$ cat config.mk
export PLATFORM = ihp-sg13g2
export DESIGN_NAME = lector_registros
export DESIGN_NICKNAME = d
export VERILOG_FILES = /design/src/rtl/lector_registros.sv
export SDC_FILE = /design/constraint.sdc
export NUM_CORES = 1
export LEC_CHECK = 0
export BUFFER_PORTS_ARGS = -buffer_cell sg13g2_buf_2
export CAP_MARGIN = 20
export CORE_UTILIZATION = 25
export DETAILED_ROUTE_END_ITERATION = 6
export GPL_TIMING_DRIVEN = 0
export PLACE_DENSITY = 0.57
export SLEW_MARGIN = 20
export SYNTH_ARGS = -nofsm -noshare
export SYNTH_HDL_FRONTEND = slang
export SYNTH_SLANG_ARGS = --single-unit
$ cat constraint.sdc
create_clock -name clk -period 1.15 [get_ports clk]
set_input_delay 0.0575 -clock clk [delete_from_list [all_inputs] [get_ports clk]]
set_output_delay 0.0575 -clock clk [all_outputs]
set_load 0.05 [all_outputs]
$ cat src/rtl/lector_registros.sv
//------------------------------------------------------------------------------
// Module  : lector_registros
// Brief   : Scans a register-file read port from FIRST_REG to LAST_REG and
//           presents each word on a valid/ready handshake.
// Rev     : 1.0 - initial release
//------------------------------------------------------------------------------
`default_nettype none

module lector_registros #(
    parameter logic [3:0] FIRST_REG = 4'd0,
    parameter logic [3:0] LAST_REG  = 4'd15
) (
    input  logic        clk,
    input  logic        rst,
    input  logic        start,
    input  logic        abort,
    output logic [3:0]  addA,
    input  logic [31:0] doA,
    output logic [31:0] dato,
    output logic [3:0]  idx,
    output logic        valid,
    input  logic        ready,
    output logic        busy,
    output logic        done
);

    localparam logic [1:0] IDLE = 2'd0;
    localparam logic [1:0] READ = 2'd1;
    localparam logic [1:0] SEND = 2'd2;
    localparam logic [1:0] DONE = 2'd3;

    logic [1:0]  state_q, state_d;
    logic [3:0]  cnt_q,   cnt_d;
    logic [31:0] dato_q,  dato_d;
    logic [3:0]  idx_q,   idx_d;

    always_comb begin
        state_d = state_q;
        cnt_d   = cnt_q;
        dato_d  = dato_q;
        idx_d   = idx_q;
        case (state_q)
            IDLE: begin
                if (start) begin
                    cnt_d   = FIRST_REG;
                    state_d = READ;
                end
            end
            READ: begin
                if (abort) begin
                    state_d = IDLE;
                end else begin
                    dato_d  = doA;
                    idx_d   = cnt_q;
                    state_d = SEND;
                end
            end
            SEND: begin
                // abort wins over a simultaneous handshake
                if (abort) begin
                    state_d = IDLE;
                end else if (ready) begin
                    if (idx_q == LAST_REG) begin
                        state_d = DONE;
                    end else begin
                        cnt_d   = cnt_q + 4'd1;
                        state_d = READ;
                    end
                end
            end
            default: begin
                state_d = IDLE;
            end
        endcase
    end

    always_ff @(posedge clk or posedge rst) begin
        if (rst) begin
            state_q <= IDLE;
            cnt_q   <= FIRST_REG;
            dato_q  <= 32'd0;
            idx_q   <= 4'd0;
        end else begin
            state_q <= state_d;
            cnt_q   <= cnt_d;
            dato_q  <= dato_d;
            idx_q   <= idx_d;
        end
    end

    assign addA  = cnt_q;
    assign dato  = dato_q;
    assign idx   = idx_q;
    assign valid = (state_q == SEND);
    assign busy  = (state_q == READ) || (state_q == SEND);
    assign done  = (state_q == DONE);

endmodule

`default_nettype wire

==> results of run 1 <==
cells in the mapped netlist (all sizes together):
cell    count  share of area
a21oi       3         0.0084
a22oi       1         0.0034
nand2b      5          0.017
a21o        5          0.020
nor2        2         0.0056
and4        1         0.0045
mux2       36           0.21
nand3       3         0.0084
nand4       1         0.0034
buf         4          0.050
inv         4         0.0068
nor4        3          0.010
dfrbpq     42           0.64
nand3b      1         0.0039
nand2       5          0.011
and2        1         0.0028
state kept, by name, summed over array words and instances (netlist names):
register	flops
addA	4
dato	32
idx	4
state_q	2
cell families (layout without fill, tap and decap cells):
kind of cell | after synthesis | in the layout | synth area share
AO/OA/AOI/OAI | 9 | 9 | 0.0315
buffers and inverters | 8 | 131 | 0.0563
flip-flops | 42 | 42 | 0.639
multiplexers | 36 | 36 | 0.206
AND/OR/NAND/NOR | 22 | 22 | 0.0676
report_power, final:
group          switching, mW  internal [mW]
combinational           1.25          0.754
sequential             0.178           2.70
clock                  0.340          0.303
cell type report:
type                       count  area, µm²
fill                         788       7840
sequential                    42       2060
timing repair buffer         108       1140
multi-input combinational     67        983
buffer                         4        160
clock buffer                   9        131
clock inverter                 6       32.7
inverter                       4       21.8
per-stage QoR:
step           instances  TNS, ns  area (µm²)
4_1_cts              222        0        4230
2_1_floorplan        117        0        3220
3_3_place_gp         196    -9.26        3940
3_5_place_dp         206   -10.43        4010
6_report             240        0        4530
5_1_grt              240        0        4530
path summary, 6_finish.rpt:
check | from | end | cells past startpoint
worst max register to register | state_q[1] | dato[29] | 7
max in group asynchronous | rst | dato[21] | 4
worst min register to register | dato[5] | dato[5] | 1
worst max-delay path | state_q[1] | dato[29] | 7
min in group asynchronous | rst | dato[8] | 3
worst min-delay path | doA[9] | dato[9] | 2
layer usage:
layer | wire, µm | vias up | GRT usage | share of wire
Metal1 | - | 694 | - | -
Metal2 | 3650 | 581 | 0.101 | 0.53
Metal3 | 3250 | 6 | 0.0727 | 0.47
Metal5 | 0 | - | 0 | 0
Metal4 | 21 | 0 | 0 | 0.0030
timing repair:
item | in CTS | in global routing
hold endpoints to repair | 1 | 18
resized for setup | 9 | 1
hold buffers | 1 | 18
endpoints found under the setup margin | 35 | 3
==> run_results.csv, run 1 <==
group,metric,value,unit
status,outcome,"complete, no violations",
drt,vias_per_cell,5.34,
placement,io_buffers,79,
floorplan,coreArea,12400,µm²
worst_setup_path,crit_top_cell,"buf_8",
clocking,clockBufferDepth,2,
worst_setup_path,cpPeakStageDelay,0.20,ns
timing,worst_slack,0.0832,ns
placement,dp_slack,-0.414,ns
logic_synthesis,synth_fp_nets,154,
clocking,clk_pin_slew,0.05,ns
cells_and_area,mostFrequentLayoutCells,"79 x buf_2, 41 x dfrbpq_1, 30 x mux2_1",
grt,antenna_found_initial,0,
cells_and_area,fin_nets,273,
floorplan,die-area,22100,µm²
cells_and_area,final_common_cell,"buf_2",
floorplan,ioPinCount,80,
floorplan,dieWidth,149,µm
drt,ant_nets,0,
worst_setup_path,critical_path_class,"reg2reg",
power,ir_drop,0.0166,V
worst_setup_path,crit_slowest_cell,"dfrbpq_2",
clocking,post-cts-setup-buffers,0,
timing,drv_fanout,0,
logic_synthesis,synth_area,3220,µm²
worst_setup_path,cp_num_buf_inv,4,
cells_and_area,syn2layout_area_growth,40.4,%
drt,num_vias,1281,
floorplan,initial_core_util,0.261,
drt,drt-total-wl,6.92,mm
floorplan,num_rows,29,
timing,period_minus_slack,1.07,ns
worst_setup_path,reg2reg_slack,0.08,ns
power,power_density,1220,nW/µm²
worst_setup_path,crit_required,1.27,ns
grt,grt_max_degree,9,
cells_and_area,drive_above_1_share,0.442,
cells_and_area,n_antenna_cell,0,
power,p_leak,522,nW
grt,grt_pass1_vias,1391,
clocking,clk-insertion-delay-late,0.23,ns
clocking,clockRootBuffer,"buf_4",
drt,first_pass_iters,2,
worst_setup_path,crit_fanout,8,
timing,hold_viol_final,0,
grt,grt_overflow,0,
worst_setup_path,startpoint_type,"flop",
timing,worst_pin_slew,0.234,ns
timing,fmax,937,MHz
logic_synthesis,syn_inst,117,
timing,slew_headroom,0.907,
timing,holdWs,0.0175,ns
grt,track_usage,0.0428,
timing,rsz0062_at_grt,"no",
worst_setup_path,path_cells,"nand2b_2 -> nor2_2 -> buf_8 -> buf_8 -> buf_16 -> buf_4 -> mux2_1",
drt,detail_route.iter0.violations,57,
clocking,numCtsBuffers,9,
timing,drv_slew,0,
logic_synthesis,synth_cell_type_count,20,
floorplan,taps,0,
worst_setup_path,critPathTopFamily,"buffers and inverters",
timing,skew,0.00362,ns
drt,post-route-drc-count,0,
worst_hold_path,hold_path.class,"in2reg",
placement,place_hpwl,5.54,mm
timing,setup_violations,0,
placement,finalWeightedCongestion,0.515,
cells_and_area,finish.utilization,0.366,
clocking,htreeDepth,3,
clocking,cts_tree,"built",
clocking,cts_num_sinks,42,
power,p_total,5.52,mW
logic_synthesis,ys_seq_elements,42,
drt,wl_per_cell,28.8,µm
grt,grt_pass1_wl,9.98,mm
logic_synthesis,ys_warn_count,1,
logic_synthesis,avgSynthCellArea,27.5,µm²
worst_setup_path,cp-end-kind,"flop",
worst_setup_path,crit_arrival,1.18,ns
logic_synthesis,ys_seq_area_frac,0.639,
floorplan,die_h,149,µm
timing,fin_crit_sh,0.928,
run,maxCapViolations,0,
(Power assumes the default switching activity.)
==> inputs of run 2 (changes only) <==
--- a/config.mk
+++ b/config.mk
@@ -7,6 +7,7 @@
 export LEC_CHECK = 0
 export BUFFER_PORTS_ARGS = -buffer_cell sg13g2_buf_2
 export CAP_MARGIN = 20
+export CORE_MARGIN = 18
 export CORE_UTILIZATION = 25
 export DETAILED_ROUTE_END_ITERATION = 6
 export GPL_TIMING_DRIVEN = 0
==> run_results.csv, run 2 (synthesis results as in run 1) <==
group,metric,value,unit
status,outcome,"complete, no violations",
grt,grt_max_degree,9,
grt,antenna_found_initial,0,
timing,rsz0062_at_grt,"no",
timing,skew,0.00222,ns
floorplan,dieWidth,150,µm
drt,detail_route.iter0.violations,52,
timing,holdWs,0.0159,ns
drt,first_pass_iters,4,
floorplan,taps,0,
power,ir_drop,0.0189,V
worst_setup_path,startpoint_type,"flop",
floorplan,num_rows,29,
clocking,cts_tree,"built",
worst_hold_path,min_to,"state_q[0]",
drt,ant_nets,0,
worst_setup_path,path_cells,"nand2b_2 -> nor2_2 -> buf_8 -> buf_8 -> buf_16 -> buf_4 -> mux2_1",
placement,io_buffers,79,
timing,setup_violations,0,
cells_and_area,fin_nets,274,
worst_setup_path,crit_fanout,8,
worst_setup_path,critPathTopFamily,"buffers and inverters",
floorplan,ioPinCount,80,
timing,drv_fanout,0,
cells_and_area,stdcell_count,241,
worst_setup_path,crit_slowest_cell,"dfrbpq_2",
clocking,htreeDepth,3,
worst_hold_path,whs_path_depth,3,
clocking,clk-insertion-delay-late,0.23,ns
placement,placedCellCount,206,
timing,drv_slew,0,
placement,dp_slack,-0.437,ns
power,p_int,3.76,mW
grt,grt.busiest_layer,"Metal2",
worst_setup_path,crit_arrival,1.18,ns
power,p_leak,526,nW
floorplan,initial_core_util,0.259,
timing,worst_pin_slew,0.228,ns
power,p_clk_frac,0.116,
worst_setup_path,cpPeakStageDelay,0.20,ns
clocking,clockRootBuffer,"buf_4",
worst_setup_path,reg2reg_to,"dato[4]",
floorplan,die-area,22400,µm²
grt,groute.layer.metal2.usage,0.110,
grt,metal3_usage,0.0649,
worst_hold_path,hp-start,"ready",
floorplan,die_h,150,µm
cells_and_area,final_common_cell,"buf_2",
drt,num_vias,1275,
run,maxCapViolations,0,
drt,drt-total-wl,7.14,mm
cells_and_area,seqCellArea,2060,µm²
clocking,cts_num_sinks,42,
cells_and_area,mostFrequentLayoutCells,"79 x buf_2, 41 x dfrbpq_1, 30 x mux2_1",
timing,period_minus_slack,1.06,ns
cells_and_area,n_fill_cell,793,
worst_setup_path,cp_num_buf_inv,4,
worst_setup_path,reg2reg_from,"state_q[1]",
timing,fmax,940,MHz
worst_setup_path,crit_required,1.26,ns
cells_and_area,drive_above_1_share,0.440,
placement,finalWeightedCongestion,0.492,
clocking,clockBufferDepth,2,
grt,grt_overflow,0,
worst_setup_path,rr_worst_depth,7,
grt,metal4_usage,0,
power,p_sw_frac,0.319,
power,p_switching,1.76,mW
worst_setup_path,crit_top_cell,"buf_8",
timing,slew_headroom,0.909,
worst_setup_path,critical_path_class,"reg2reg",
power,power_density,1220,nW/µm²
floorplan,coreArea,12400,µm²
clocking,numCtsBuffers,9,
power,p_comb_frac,0.363,
grt,grt_pass1_vias,1384,
grt,grt_pass1_wl,10.1,mm
placement,place_area,4010,µm²
cells_and_area,largest_reg_flops,32,
timing,fin_crit_sh,0.925,
worst_setup_path,cp-end-kind,"flop",
worst_hold_path,hold_path.class,"in2reg",
timing,worst_slack,0.0863,ns
timing,hold_viol_final,0,
drt,post-route-drc-count,0,
cells_and_area,syn2layout_area_growth,40.4,%
power,seqPwrFrac,0.521,
placement,place_hpwl,5.50,mm
cells_and_area,final_area,4520,µm²
cells_and_area,n_antenna_cell,0,
drt,vias_per_cell,5.29,
worst_setup_path,reg2reg_slack,0.09,ns
drt,wl_per_cell,29.6,µm
clocking,clk_pin_slew,0.04,ns
cells_and_area,multiInputGateArea,983,µm²
grt,track_usage,0.0425,
run 2: changes by cell type in the layout (fill, tap and decap cells not counted), sizes merged:
cell         delta
buf             +2
dlygate4sd3     -1
run 2: through the flow:
stage	total power, mW	TNS (ns)	util
2_1_floorplan	4.26	0	-
3_3_place_gp	4.85	-9.44	0.317
3_5_place_dp	4.88	-11.20	0.323
4_1_cts	5.55	0	0.342
5_1_grt	5.76	0	0.364
6_report	5.52	0	0.364
run 2: worst reg2reg max path: stages (launching register included):
cell and delay (ns):
dfrbpq_2 0.20, nand2b_2 0.12, nor2_2 0.07, buf_8 0.08
buf_8 0.09, buf_16 0.08, buf_4 0.12, mux2_1 0.18
run 2: how the worst max path moves through the flow:
stage          startpoint       end  slack [ns]  depth (start not counted)
4_1_cts        state_q[1]   dato[4]        0.03                          7
3_5_place_dp   state_q[1]  dato[29]       -0.44                          7
3_3_place_gp          rst  dato[26]       -0.24                          2
6_report       state_q[1]   dato[4]        0.09                          7
5_1_grt        state_q[1]   dato[4]        0.01                          7
2_1_floorplan         rst   addA[0]        0.15                          1
run 2: repair_timing:
action,4_1_cts,5_1_grt
hold buffers,2,16
pin swaps,0,0
hold endpoints to repair,2,16
setup buffers,0,2
setup endpoints to repair,35,23
gates resized for setup,9,1
run 2: routing by layer:
layer | share of wire | vias to the layer above | wire (µm)
Metal3 | 0.42 | 8 | 2990
Metal4 | 0.0039 | 0 | 28
Metal5 | 0 | - | 0
Metal2 | 0.58 | 571 | 4120
Metal1 | - | 696 | -
run 2: final cells by class:
class | count | share of cell area
Clock buffer | 9 | 0.0289
Timing Repair Buffer | 109 | 0.251
Clock inverter | 6 | 0.00722
Sequential cell | 42 | 0.455
Inverter | 4 | 0.00481
Buffer | 4 | 0.0353
Multi-Input combinational cell | 67 | 0.217
run 2: power by group through the flow:
stage	clock [mW]	combinational (mW)	sequential, mW
final	0.639	2.01	2.88
after global routing	0.724	2.11	2.93
after CTS	0.672	2.00	2.88
after detailed placement	0	1.98	2.90
after global placement	0	1.96	2.89
after floorplan	0	0.502	3.76
